<file path="src/rtl/chord_song_pkg.sv">
// chord_song_pkg: ROM word layout, FSM states and helpers shared by the song reader.
// Optional build macro: SONG_LOOP_EN (repeat the song instead of stopping).
package chord_song_pkg;

    localparam int NOTE_W   = 6;
    localparam int DUR_W    = 6;
    localparam int WORD_W   = 1 + NOTE_W + DUR_W;
    localparam int DUR_LSB  = 0;
    localparam int NOTE_LSB = DUR_LSB + DUR_W;
    localparam int ADV_BIT  = NOTE_LSB + NOTE_W;

    localparam logic [NOTE_W+DUR_W-1:0] END_MARKER = '0;

    typedef enum logic [2:0] {
        S_IDLE,
        S_FETCH,
        S_WAIT_ROM,
        S_ISSUE,
        S_HOLDOFF,
        S_WAIT_BEATS,
        S_DONE
    } state_t;

    function automatic logic [WORD_W-1:0] rom_word(
        input logic              adv,
        input logic [NOTE_W-1:0] note,
        input logic [DUR_W-1:0]  dur
    );
        return {adv, note, dur};
    endfunction

    // The advance bit of an end marker carries no meaning.
    function automatic logic is_end_marker(input logic [WORD_W-1:0] w);
        return w[ADV_BIT-1:0] == END_MARKER;
    endfunction

endpackage

</file>
<file path="src/rtl/song_rom.sv">
// song_rom: synchronous-read song table, address {song, index}, 1-cycle latency.
// Song content lives here only, so it can be replaced without touching the reader FSM.
module song_rom
    import chord_song_pkg::*;
#(
    parameter  int NUM_SONGS        = 4,
    parameter  int ENTRIES_PER_SONG = 32,
    localparam int SONG_W = (NUM_SONGS > 1) ? $clog2(NUM_SONGS) : 1,
    localparam int IDX_W  = $clog2(ENTRIES_PER_SONG),
    localparam int ADDR_W = SONG_W + IDX_W
) (
    input  logic              clk,
    input  logic [ADDR_W-1:0] addr,
    output logic [WORD_W-1:0] data
);

    logic [SONG_W-1:0] sel;
    logic [IDX_W-1:0]  idx;
    logic [WORD_W-1:0] word;

    assign sel = addr[ADDR_W-1:IDX_W];
    assign idx = addr[IDX_W-1:0];

    always_comb begin
        word = rom_word(1'b0, '0, '0);
        case (sel)
            SONG_W'(0): begin
                case (idx)
                    IDX_W'(0): word = rom_word(1'b0, 6'd10, 6'd4);
                    IDX_W'(1): word = rom_word(1'b0, 6'd14, 6'd4);
                    IDX_W'(2): word = rom_word(1'b1, 6'd17, 6'd4);
                    default:   word = rom_word(1'b0, '0, '0);
                endcase
            end
            SONG_W'(1): begin
                case (idx)
                    IDX_W'(0): word = rom_word(1'b1, 6'd20, 6'd0);
                    IDX_W'(1): word = rom_word(1'b1, 6'd25, 6'd1);
                    default:   word = rom_word(1'b0, '0, '0);
                endcase
            end
            // Full-length song with no end marker: note = index + 1.
            SONG_W'(2): begin
                word = rom_word(1'b0, NOTE_W'(idx) + 1'b1, DUR_W'(1));
            end
            default: begin
                case (idx)
                    IDX_W'(0): word = rom_word(1'b1, 6'd40, 6'd2);
                    IDX_W'(1): word = rom_word(1'b1, 6'd45, 6'd2);
                    default:   word = rom_word(1'b0, '0, '0);
                endcase
            end
        endcase
    end

    always_ff @(posedge clk) begin
        data <= word;
    end

endmodule

</file>
<file path="src/rtl/chord_song_reader.sv">
// chord_song_reader: walks a song ROM and hands note/duration pairs to the chord player.
// Build macro SONG_LOOP_EN: restart the song at index 0 instead of stopping in DONE.
module chord_song_reader
    import chord_song_pkg::*;
#(
    parameter  int NUM_SONGS        = 4,
    parameter  int ENTRIES_PER_SONG = 32,
    parameter  int HOLDOFF          = 2,
    localparam int SONG_W = (NUM_SONGS > 1) ? $clog2(NUM_SONGS) : 1,
    localparam int IDX_W  = $clog2(ENTRIES_PER_SONG),
    localparam int HOLD_W = (HOLDOFF > 1) ? $clog2(HOLDOFF) : 1
) (
    input  logic              clk,
    input  logic              reset,
    input  logic              play,
    input  logic [SONG_W-1:0] song,
    input  logic              beat,
    input  logic              player_ready,
    output logic [NOTE_W-1:0] note,
    output logic [DUR_W-1:0]  duration,
    output logic              new_note,
    output logic              song_done
);

    state_t state_q, state_d;

    logic [SONG_W-1:0]       song_q;
    logic [IDX_W-1:0]        index_q;
    logic                    adv_q;
    logic [NOTE_W-1:0]       note_q;
    logic [DUR_W-1:0]        dur_q;
    logic [HOLD_W-1:0]       hold_q;
    logic [DUR_W-1:0]        beat_q;
    logic                    done_q;
    logic [SONG_W+IDX_W-1:0] rom_addr;
    logic [WORD_W-1:0]       rom_data;

    logic latch_song;
    logic load_word;
    logic issue;
    logic hold_inc;
    logic load_beats;
    logic dec_beat;
    logic next_entry;
    logic inc_index;
    logic clr_index;
    logic finish;
    logic done_set;
    logic hold_last;
    logic index_last;

    assign rom_addr   = {song_q, index_q};
    assign hold_last  = (hold_q == HOLD_W'(HOLDOFF - 1));
    assign index_last = (index_q == IDX_W'(ENTRIES_PER_SONG - 1));

    song_rom #(
        .NUM_SONGS        (NUM_SONGS),
        .ENTRIES_PER_SONG (ENTRIES_PER_SONG)
    ) u_rom (
        .clk  (clk),
        .addr (rom_addr),
        .data (rom_data)
    );

    always_ff @(posedge clk or negedge reset) begin
        if (!reset) begin
            state_q <= S_IDLE;
        end else begin
            state_q <= state_d;
        end
    end

    always_comb begin
        state_d    = state_q;
        latch_song = 1'b0;
        load_word  = 1'b0;
        issue      = 1'b0;
        hold_inc   = 1'b0;
        load_beats = 1'b0;
        dec_beat   = 1'b0;
        next_entry = 1'b0;
        inc_index  = 1'b0;
        clr_index  = 1'b0;
        finish     = 1'b0;
        unique case (state_q)
            S_IDLE: begin
                if (play) begin
                    latch_song = 1'b1;
                    state_d    = S_FETCH;
                end
            end
            S_FETCH: begin
                state_d = S_WAIT_ROM;
            end
            S_WAIT_ROM: begin
                if (is_end_marker(rom_data)) begin
                    finish = 1'b1;
                end else begin
                    load_word = 1'b1;
                    state_d   = S_ISSUE;
                end
            end
            S_ISSUE: begin
                if (player_ready && play) begin
                    issue   = 1'b1;
                    state_d = S_HOLDOFF;
                end
            end
            S_HOLDOFF: begin
                if (play) begin
                    if (!hold_last) begin
                        hold_inc = 1'b1;
                    end else if (adv_q) begin
                        load_beats = 1'b1;
                        state_d    = S_WAIT_BEATS;
                    end else begin
                        next_entry = 1'b1;
                    end
                end
            end
            S_WAIT_BEATS: begin
                if (play) begin
                    if (beat_q == '0) begin
                        next_entry = 1'b1;
                    end else if (beat) begin
                        dec_beat = 1'b1;
                    end
                end
            end
            S_DONE: begin
                state_d = S_DONE;
            end
            default: begin
                state_d = S_IDLE;
            end
        endcase

        // Stepping past the last entry ends the song like an end marker.
        if (next_entry) begin
            if (index_last) begin
                finish = 1'b1;
            end else begin
                inc_index = 1'b1;
                state_d   = S_FETCH;
            end
        end

        if (finish) begin
`ifdef SONG_LOOP_EN
            clr_index = 1'b1;
            state_d   = S_FETCH;
`else
            state_d   = S_DONE;
`endif
        end

`ifdef SONG_LOOP_EN
        done_set = finish;
`else
        done_set = (state_d == S_DONE);
`endif
    end

    always_ff @(posedge clk or negedge reset) begin
        if (!reset) begin
            song_q  <= '0;
            index_q <= '0;
            adv_q   <= 1'b0;
            note_q  <= '0;
            dur_q   <= '0;
            hold_q  <= '0;
            beat_q  <= '0;
            done_q  <= 1'b0;
        end else begin
            if (latch_song) begin
                song_q <= song;
            end
            if (clr_index) begin
                index_q <= '0;
            end else if (inc_index) begin
                index_q <= index_q + 1'b1;
            end
            if (load_word) begin
                adv_q  <= rom_data[ADV_BIT];
                note_q <= rom_data[NOTE_LSB +: NOTE_W];
                dur_q  <= rom_data[DUR_LSB +: DUR_W];
            end
            if (issue) begin
                hold_q <= '0;
            end else if (hold_inc) begin
                hold_q <= hold_q + 1'b1;
            end
            if (load_beats) begin
                beat_q <= dur_q;
            end else if (dec_beat) begin
                beat_q <= beat_q - 1'b1;
            end
            done_q <= done_set;
        end
    end

    // The load strobe is combinational so the chord stage sees it in the
    // same cycle player_ready is granted.
    assign new_note  = issue;
    assign note      = note_q;
    assign duration  = dur_q;
    assign song_done = done_q;

endmodule

</file>
<file path="config.mk">
export PLATFORM = asap7
export DESIGN_NAME = chord_song_reader
export DESIGN_NICKNAME = d
export VERILOG_FILES = /design/src/rtl/chord_song_pkg.sv /design/src/rtl/song_rom.sv /design/src/rtl/chord_song_reader.sv
export SDC_FILE = /design/constraint.sdc
export NUM_CORES = 1
export LEC_CHECK = 0
export BUFFER_PORTS_ARGS = -buffer_cell BUFx3_ASAP7_75t_R
export CORE_ASPECT_RATIO = 0.6
export CORE_MARGIN = 0.75
export CORE_UTILIZATION = 35
export CORNER = TC
export DETAILED_ROUTE_END_ITERATION = 12
export SLEW_MARGIN = 0
export SYNTH_ARGS = -nofsm -noshare
export SYNTH_HDL_FRONTEND = slang
export SYNTH_SLANG_ARGS = --single-unit
</file>
<file path="constraint.sdc">
# times in ps, capacitances in fF
create_clock -name clk -period 590 [get_ports clk]
set_input_delay 118 -clock clk [delete_from_list [all_inputs] [get_ports clk]]
set_output_delay 118 -clock clk [all_outputs]
set_load 2 [all_outputs]
</file>
Word-level counts from Yosys, hierarchy flattened. Cells that the tools add are included.

Register bits after elaboration: 44. Input port bits: 7.

$add $sub $neg: 4. Equal/unequal tests: 12. Multiplexer cells: 47. Reductions and logical operators: 8.

Operators with widths (number): $pmux W13 S3 (2); $pmux W13 S2 (2); $mux W1 (30); $mux W3 (9); $pmux W3 S7 (1); $eq A3 B3 Y1 const B (4); $logic_not A12 Y1 (1); $mux W6 (2); $add A5 B1 Y6 const B (1); $eq A3 B2 Y1 const B (2); $logic_not A6 Y1 (1); $sub A6 B1 Y6 const B (1); $add A5 B1 Y5 const B (1); $eq A5 B1 Y1 const B (1); $eq A5 B2 Y1 const B (1); $eq A5 B5 Y1 const B (1); $logic_not A5 Y1 (1); $reduce_bool A2 Y1 (2); $eq A3 B1 Y1 const B (1); $logic_not A3 Y1 (1); $eq A2 B1 Y1 const B (1); $eq A2 B2 Y1 const B (1); $logic_not A2 Y1 (1); $pmux W1 S2 (1); other kinds (2) (2).

Longest topological paths before layout. Gate-level depths: netlist of run 1.

Depth in word-level cells: 8. Depth in mapped cells: 6. Depth with buffers taken out: 5.

Modules after synthesis. From an unflattened synthesis of run 1, not the netlist that was laid out.

Cell total of the unflattened synthesis: 240. Area, all modules: 32.572 um^2.

Modules (own cells, without submodules): chord_song_reader (times used 1, cells each 168, area each 23.999 um^2); song_rom (times used 1, cells each 72, area each 8.573 um^2).

Worst setup path before layout of run 1. No wires, ideal clock.

Path type: input to output. Start point: input play. End point: output new_note. Data arrival time: 173.8 ps. Required time: 472.0 ps. Path slack: 298.2 ps. Stages: 2. Cell sequence: AND2x2 -> AND3x1.

Word-level cells in the longest chain between the ends: 3.

Ends and longest elaborated chain: start, declared (RTL line chord_song_reader.sv:15) `input logic play,`; $logic_and A1 B1 Y1 (RTL line chord_song_reader.sv:104) `if (player_ready && play) begin`; $mux W1 (RTL line chord_song_reader.sv:104); $mux W1 (RTL line chord_song_reader.sv:85) `unique case (state_q)`; end, declared (RTL line chord_song_reader.sv:21) `output logic new_note,`.

Every way passes these cells.

Final worst setup path of run 1.
Start point: register state_q[0]. End point: output new_note.

Word-level cells in the longest chain between the ends: 2.

Ends and longest elaborated chain: start, declared (RTL line chord_song_reader.sv:25) `state_t state_q, state_d;`; start signal, assigned (RTL line chord_song_reader.sv:69) `state_q <= state_d;`; $eq A3 B2 Y1 (RTL line chord_song_reader.sv:85); $mux W1 (RTL line chord_song_reader.sv:85).

Every way passes these cells.

==> results_dict.tcl, run 1 <==
set metrics [dict create \
    final_nets 246 \
    drt_iter0_drc 26 \
    holdPathEnd "note[0]" \
    area_growth_syn_to_layout_pct 14.42 \
    clkPwrFrac_pct 41.8 \
    postSynthAreaPerCell_um2 0.1459 \
    reg2regPathDepth 4 \
    top_usage_layer "M2" \
    yosys-top-cells-area "DFFASRHQNx1 (37%), DFFHQNx1 (10%), OA21x2 (4.6%)" \
    end_kind "primary output" \
    dieArea_um2 112.0 \
    reg2reg_from "state_q[0]" \
    drc 0 \
    critPathRequiredTime_ps 472 \
    synth_commonest_cells "DFFASRHQNx1 (28), INVx1 (20)" \
    powerDensity_mw_per_mm2 3381 \
    async_flop_share_pct 73.68 \
    fin_setup_tns_ps 0 \
    fmax_mhz 2817 \
    clock_sinks 38 \
    cts_made_buffers 5 \
    clk_pin_slew_ps 24 \
    die_height_um 8.503 \
    seqPwrFrac_pct 54.8 \
    ys.warnings.count 1 \
    comb_power_share_pct 3.5 \
    drive_above_1_share_pct 29.58 \
    cp_max_fo 10 \
    via_count 1811 \
    intPower_uw 82.27 \
    power.total_uw 110.7 \
    ctsHoldBuffers 0 \
    antennaDiodeCount 0 \
    wl_per_cell_um 1.597 \
    worstPathCellList "NOR2x1, AND3x1, BUFx3" \
    p_leak_uw 0.02918 \
    hold_violations 0 \
    reg2reg_setup_slack_ps 306 \
    setup_viol_count_final 0 \
    ys.flop_type "DFFASRHQNx1" \
    die_x_um 13.17 \
    grt_util_m4_pct 2.395 \
    gp_congestion 0.5394 \
    status "finished clean" \
    grt_max_degree 29 \
    wl_m2_um 241 \
    overflow 0 \
    first_pass_iters 2 \
    seq_area_frac_synth_pct 47.30 \
    worstMarginPinSlew_ps 101.0 \
    critPathLaunchType "register" \
    min_path_cells 1 \
    io_buffers 17 \
    syn_inst 196 \
    viasPerCell 6.245 \
    r2r-end "note[4]" \
    synth.top_cell.area_share_pct 37.10 \
    holdCritPathClass "reg -> reg" \
    drv_cap 0 \
    cts-root-buf "BUFx4" \
    io_pins 21 \
    ys_ff_latch 38 \
    period_needed_ps 355.0 \
    irDropWorstVdd_uv 885.7 \
    worst_path_max_delay_cell "DFFASRHQNx1" \
    m3_usage_pct 8.251 \
    grt_first_pass_wirelength_um 768 \
    grt.m2_usage_pct 15.21 \
    ys_types 37 \
    track_usage_pct 5.581 \
    cpPeakStageDelay_ps 98 \
    min_period_over_period_pct 60.17 \
    path_class "reg -> out" \
    cts_resized 0 \
    routed-wl-m3_um 174 \
    wl_um 463 \
    drv_slew 0 \
    cts_max_level 2 \
    min_from "u_rom.data[6]" \
    insertion_delay_ps 56 \
    cp.arrival_ps 237 \
    synth_most_common_cell "DFFASRHQNx1" \
    wl_m4_um 37 \
    fin_worst_skew_ps 4.275 \
    slew_headroom_pct 68.43 \
    synth.largest_area_cell "DFFASRHQNx1" \
    syn_area_um2 28.61 \
    cts_setup_buffers 0 \
    cts_tree "built" \
    initial_utilization_pct 36.33 \
    core_um2 78.73 \
    grt_pass1_vias 1649 \
    rows 25 \
    ant_nets 0 \
    switching_share_pct 25.64 \
    switchingPower_uw 28.38 \
    dp_hpwl_um 341 \
    clock_path_buffers 2 \
    rsz0062_at_grt "false" \
]
## registers in the layout, indices dropped and copies added, names as in the netlist
name        count
u_rom.data     10
beat_q          6
note            6
index_q         5
duration        3
state_q         3
song_q          2
adv_q           1
hold_last       1
song_done       1
## cell families after synthesis
kind of cell | share of synthesized area, %
simple gates | 25.18
compound gates | 17.58
flops | 47.30
buf+inv | 6.269
xor+xnor | 3.364
other cells | 0.3058
## stage by stage
| step | cell area (um2) | cells | hold WS, ps | util [%] | setup slack (ps) |
|---|---|---|---|---|---|
| after floorplan | 29.87 | 225 | 49.55 | - | 298.2 |
| after global placement | 31.96 | 282 | 53.18 | 40.59 | 265.3 |
| after detailed placement | 31.96 | 282 | 53.63 | 40.59 | 263.6 |
| after CTS | 32.73 | 290 | 49.97 | 41.57 | 234.8 |
| after global routing | 32.73 | 290 | 51.12 | 41.57 | 226.1 |
| final | 32.73 | 290 | 48.74 | 41.57 | 235.0 |
## cell usage in the layout, fill, tap and decap left out, types with 2 or more instances in the layout
master        n
OR2x2         2
BUFx4         5
NAND2x1      12
AND3x1       13
OA21x2       13
AO21x1       13
TIEHIx1      28
AND4x1        6
INVx1        20
XNOR2x2       5
OAI22x1       2
AO22x1        2
OAI21x1       4
OR3x1         4
AOI211x1      4
NOR2x2        3
DFFHQNx1     10
TIELOx1       3
OA211x2       4
AND2x2       13
BUFx3        17
DFFASRHQNx1  28
OR4x1         4
NOR2x1       11
## per-layer routing
layer / part of all wire (%) / vias up
M7: 0 / -
M6: 0 / 0
M5: 1.9 / 0
M4: 8.0 / 13
M3: 38 / 80
M2: 52 / 1001
M1: - / 717
## how the worst max path moves through the flow
| stage | from | endpoint | depth (start not counted) |
|---|---|---|---|
| after floorplan | play | new_note | 2 |
| after global placement | play | new_note | 4 |
| after detailed placement | play | new_note | 4 |
| after CTS | state_q[0] | new_note | 3 |
| after global routing | state_q[0] | new_note | 3 |
| final | state_q[0] | new_note | 3 |
## power by group through the flow
stage | registers [uW] | logic, uW | clock network (uW)
CTS | 60.6 | 3.81 | 47.1
detailed placement | 62.8 | 3.81 | 0
global route | 60.6 | 4.20 | 49.7
floorplan | 62.8 | 2.06 | 0
finish | 60.6 | 3.83 | 46.2
global placement | 62.8 | 3.78 | 0
## cell type report
cell class                 count  area (um2)
fill                         412       46.00
inverter                      21      0.9331
clock buffer                   7      0.6998
multi-input combinational    125       13.19
sequential                    38       13.53
tap                           50       1.458
timing repair buffer          17       1.487
tie                           31       1.356
clock inverter                 1     0.07290
## critical path: cells and delay by family (launching register included)
kind	cells	cell delay (ps)
buf+inv	1	21
flops	1	98
simple gates	2	61
Note: power is estimated with default switching activity, not from simulation.
==> inputs of run 2 (changes only) <==
==> constraint.sdc (replaced) <==
# times in ps, capacitances in fF
create_clock -name clk -period 350 [get_ports clk]
set_input_delay 70 -clock clk [delete_from_list [all_inputs] [get_ports clk]]
set_output_delay 70 -clock clk [all_outputs]
set_load 2 [all_outputs]
==> results_dict.tcl, run 2 (synthesis gave the netlist of run 1 again) <==
set metrics [dict create \
    drt_iter0_drc 59 \
    largest_reg_flops 10 \
    die_height_um 8.503 \
    io_pins 21 \
    core_um2 78.73 \
    reg2reg_setup_slack_ps 67 \
    initial_utilization_pct 36.33 \
    end_kind "primary output" \
    worstMarginPinSlew_ps 93.39 \
    hold-worst-slack_ps 21.30 \
    ctsHoldBuffers 0 \
    grt_pass1_vias 1619 \
    cp.arrival_ps 236 \
    irDropWorstVdd_uv 1559 \
    powerDensity_mw_per_mm2 5652 \
    cts_setup_buffers 0 \
    fmax_mhz 3270 \
    final_nets 248 \
    r2r-end "note[2]" \
    viasPerCell 6.271 \
    ant_nets 0 \
    clk_pin_slew_ps 22 \
    grt_max_degree 29 \
    wl_um 474 \
    first_pass_iters 3 \
    dp_hpwl_um 353.5 \
    cts_made_buffers 5 \
    rows 25 \
    wl_per_cell_um 1.623 \
    track_usage_pct 5.746 \
    cts_max_level 2 \
    wl_m4_um 34 \
    dieArea_um2 112.0 \
    die_x_um 13.17 \
    io_buffers 17 \
    grt_first_pass_wirelength_um 780 \
    drive_above_1_share_pct 30.17 \
    top_layer_used "M5" \
    fin_setup_tns_ps 0 \
    p_leak_uw 0.02958 \
    hold_violations 0 \
    period_needed_ps 305.8 \
    clock_path_buffers 2 \
    slew_headroom_pct 70.82 \
    gp_congestion 0.5441 \
    worstSetupStartpoint "state_q[0]" \
    routed-wl-m3_um 174 \
    drc 0 \
    cts_tree "built" \
    overflow 0 \
    insertion_delay_ps 56 \
    critPathRequiredTime_ps 280 \
    antennaDiodeCount 0 \
    fin_worst_skew_ps 3.276 \
    status "finished clean" \
    drv_cap 0 \
    drv_slew 0 \
    final_cell_mix "DFFASRHQNx1 (28), TIEHIx1 (28), INVx1 (20)" \
    critPathCapture "new_note" \
    top_register "u_rom.data" \
    cts_resized 0 \
    critPathLaunchType "register" \
    setup_viol_count_final 0 \
    via_count 1831 \
    reg2regPathDepth 4 \
    clock_sinks 38 \
    rsz0062_at_grt "false" \
    path_class "reg -> out" \
    reg2reg_from "state_q[2]" \
    cp_max_fo 10 \
    holdCritPathClass "in -> async" \
    area_growth_syn_to_layout_pct 15.04 \
    wl_m2_um 255 \
    min_period_over_period_pct 87.36 \
    cts-root-buf "BUFx4" \
]
==> run 2: cell types whose count changed in the layout (fill, tap and decap cells not counted) <==
cell,change
BUFx3,+2
==> run 2: metal layers <==
layer / vias to the layer above / track usage, %
M3: 70 / 8.281
M2: 1027 / 15.68
M6: 0 / 0
M1: 721 / -
M7: - / 0
M5: 0 / 1.578
M4: 13 / 2.677
==> run 2: report_power, final <==
| part | internal (uW) | switching (uW) |
|---|---|---|
| registers | 102 | 0 |
| logic | 1.45 | 5.01 |
| clock network | 35.0 | 42.3 |
| total | 139 | 47.3 |
==> run 2: worst max-delay path, cell delays in order (launching register included) <==
cell	delay, ps
DFFASRHQNx1	98
NOR2x1	28
AND3x1	32
BUFx3	22
==> run 2: final cells by class <==
cell class	instances	area [um2]
Fill cell	383	45.82
Multi-Input combinational cell	125	13.19
Inverter	21	0.9331
Clock inverter	1	0.07290
Tap cell	50	1.458
Sequential cell	38	13.53
Tie cell	31	1.356
Timing Repair Buffer	19	1.662
Clock buffer	7	0.6998
==> run 2: worst min-delay path by stage <==
stage / slack (ps) / end / start / depth (start not counted)
after floorplan: 49 / adv_q / reset / 0
after global placement: 55 / note[0] / u_rom.data[6] / 1
after detailed placement: 54 / note[0] / u_rom.data[6] / 1
after CTS: 20 / note[3] / reset / 1
after global routing: 20 / note[5] / reset / 1
final: 21 / note[5] / reset / 1
==> run 2: per-stage QoR <==
stage	cells	worst slack [ps]	utilization, %	total power [uW]	cell area [um2]
2_1_floorplan	225	101.6	-	109.4	29.87
3_3_place_gp	284	75.58	40.81	112.4	32.13
3_5_place_dp	284	74.33	40.81	112.4	32.13
4_1_cts	292	41.77	41.80	188.8	32.91
5_1_grt	292	30.76	41.80	194.1	32.91
6_report	292	44.23	41.80	186.0	32.91
==> inputs of run 3 (changes only) <==
--- a/config.mk
+++ b/config.mk
@@ -14,4 +14,6 @@
 export SLEW_MARGIN = 0
 export SYNTH_ARGS = -nofsm -noshare
 export SYNTH_HDL_FRONTEND = slang
+export SYNTH_HIERARCHICAL = 1
+export SYNTH_MINIMUM_KEEP_SIZE = 0
 export SYNTH_SLANG_ARGS = --single-unit
==> results_dict.tcl, run 3 <==
set metrics [dict create \
    grt_max_degree 32 \
    final_common_cell "INVx1" \
    core_um2 90.54 \
    io_buffers 20 \
    yosys-top-cells-area "DFFASRHQNx1 (36%), DFFHQNx1 (9.0%), AO21x1 (7.0%)" \
    antennaDiodeCount 0 \
    cts_resized 0 \
    hold_violations 0 \
    drc 0 \
    fin_setup_tns_ps 0 \
    ctsHoldBuffers 0 \
    die_height_um 8.972 \
    fmax_mhz 3093 \
    cp_max_fo 10 \
    postSynthAreaPerCell_um2 0.1357 \
    place_inst 336 \
    syn_inst 240 \
    fin_worst_skew_ps 3.566 \
    grt_first_pass_wirelength_um 916 \
    gp_congestion 0.5545 \
    ys_ff_latch 41 \
    path_class "reg -> out" \
    wl_um 550 \
    r2r-end "index_q[3]" \
    setup_viol_count_final 0 \
    async_flop_share_pct 75.61 \
    wl_per_cell_um 1.599 \
    synth.largest_area_cell "DFFASRHQNx1" \
    cts_tree "built" \
    synth.top_cell.area_share_pct 36.08 \
    syn_area_um2 32.57 \
    cts-root-buf "BUFx4" \
    cp.arrival_ps 253 \
    status "finished clean" \
    area_growth_syn_to_layout_pct 14.59 \
    rows 27 \
    ant_nets 0 \
    worstSetupStartpoint "state_q[1]" \
    first_pass_iters 4 \
    track_usage_pct 5.896 \
    synth_most_common_cell "INVx1" \
    grt_pass1_vias 1897 \
    critPathLaunchType "register" \
    holdCritPathClass "in -> async" \
    end_kind "primary output" \
    cts_max_level 2 \
    overflow 0 \
    ys_types 41 \
    clk_pin_slew_ps 25 \
    insertion_delay_ps 58 \
    p_leak_uw 0.02767 \
    largest_reg_flops 10 \
    clock_path_buffers 2 \
    min_period_over_period_pct 92.37 \
    cts_setup_buffers 0 \
    initial_utilization_pct 35.97 \
    io_pins 21 \
    rsz0062_at_grt "false" \
    viasPerCell 6.247 \
    fin_cells 344 \
    ys.flop_type "DFFASRHQNx1" \
    dp_hpwl_um 409 \
    num-fill-cells 448 \
    cts_made_buffers 5 \
    ys.warnings.count 33 \
    reg2reg_setup_slack_ps 70 \
    drv_slew 0 \
    top_register "u_rom/data" \
    via_count 2149 \
    drv_cap 0 \
    period_needed_ps 323.3 \
    synth_commonest_cells "INVx1 (45), DFFASRHQNx1 (31), AO21x1 (26)" \
    dieArea_um2 125.2 \
    irDropWorstVdd_uv 4533 \
    worstMarginPinSlew_ps 117.1 \
    slew_headroom_pct 63.41 \
    powerDensity_mw_per_mm2 17140 \
    critPathRequiredTime_ps 280 \
    drive_above_1_share_pct 24.48 \
    drt_iter0_drc 52 \
    seq_area_frac_synth_pct 45.03 \
    clock_sinks 41 \
    final_cell_mix "INVx1 (45), DFFASRHQNx1 (31), TIEHIx1 (31)" \
    reg2regPathDepth 5 \
    reg2reg_from "beat_q[1]" \
    final_nets 296 \
    die_x_um 13.95 \
]
-- run 3: changes by cell type after synthesis, sizes merged, moves of 4 or more --
| cell | before | now |
|---|---|---|
| INV | 21 | 47 |
| AO21 | 13 | 27 |
| OA21 | 13 | 3 |
| NOR2 | 14 | 18 |
-- run 3: through the flow --
stage	area, um2	hold slack (ps)	setup slack [ps]	power [uW]	utilization, %
3_5_place_dp	36.19	59.19	69.03	535.7	39.97
4_1_cts	37.32	20.94	26.01	642.6	41.22
6_report	37.32	19.76	26.69	639.6	41.22
3_3_place_gp	36.19	58.57	71.06	534.5	39.97
2_1_floorplan	33.97	48.84	77.39	504.7	-
5_1_grt	37.32	18.38	15.20	668.5	41.22
-- run 3: area by class of cell --
cell class / count / area [um2] / area share [%]
Clock buffer: 7 / 1.064 / 2.852
Tie cell: 34 / 1.487 / 3.984
Sequential cell: 41 / 14.67 / 39.30
Tap cell: 54 / 1.575 / 4.219
Timing Repair Buffer: 23 / 2.012 / 5.391
Clock inverter: 1 / 0.07290 / 0.1953
Inverter: 47 / 2.085 / 5.586
Multi-Input combinational cell: 137 / 14.36 / 38.48
-- run 3: cell families after synthesis --
family	after synthesis	synth area share, %
AOI/OAI and AO/OA	48	15.53
xor gates and xnor gates	8	4.073
buffers and inverters	60	10.61
DFF	41	45.03
other	2	0.2686
and+or+nand+nor	81	24.49
-- run 3: worst max-delay path: stages (launching register included) --
cell and delay (ps):
DFFASRHQNx1 95, NOR2x1 32, AND4x1 45, BUFx3 24
-- run 3: routing by layer --
metal	vias to the layer above	wire, um	global-route usage (%)
M5	0	13	1.688
M3	119	218	8.904
M2	1170	269	16.00
M6	0	0	0
M4	16	50	2.492
M1	844	-	-
M7	-	0	0
-- run 3: how the worst max path moves through the flow --
stage                      end  depth (start not counted)
floorplan           index_q[3]                          5
global placement    index_q[3]                          5
detailed placement  index_q[3]                          5
CTS                   new_note                          3
global route          new_note                          3
finish                new_note                          3
-- run 3: power by group --
part | switching (uW) | internal (uW)
sequential | 36.9 | 198
combinational | 153 | 142
clock | 49.0 | 60.6
total | 239 | 400
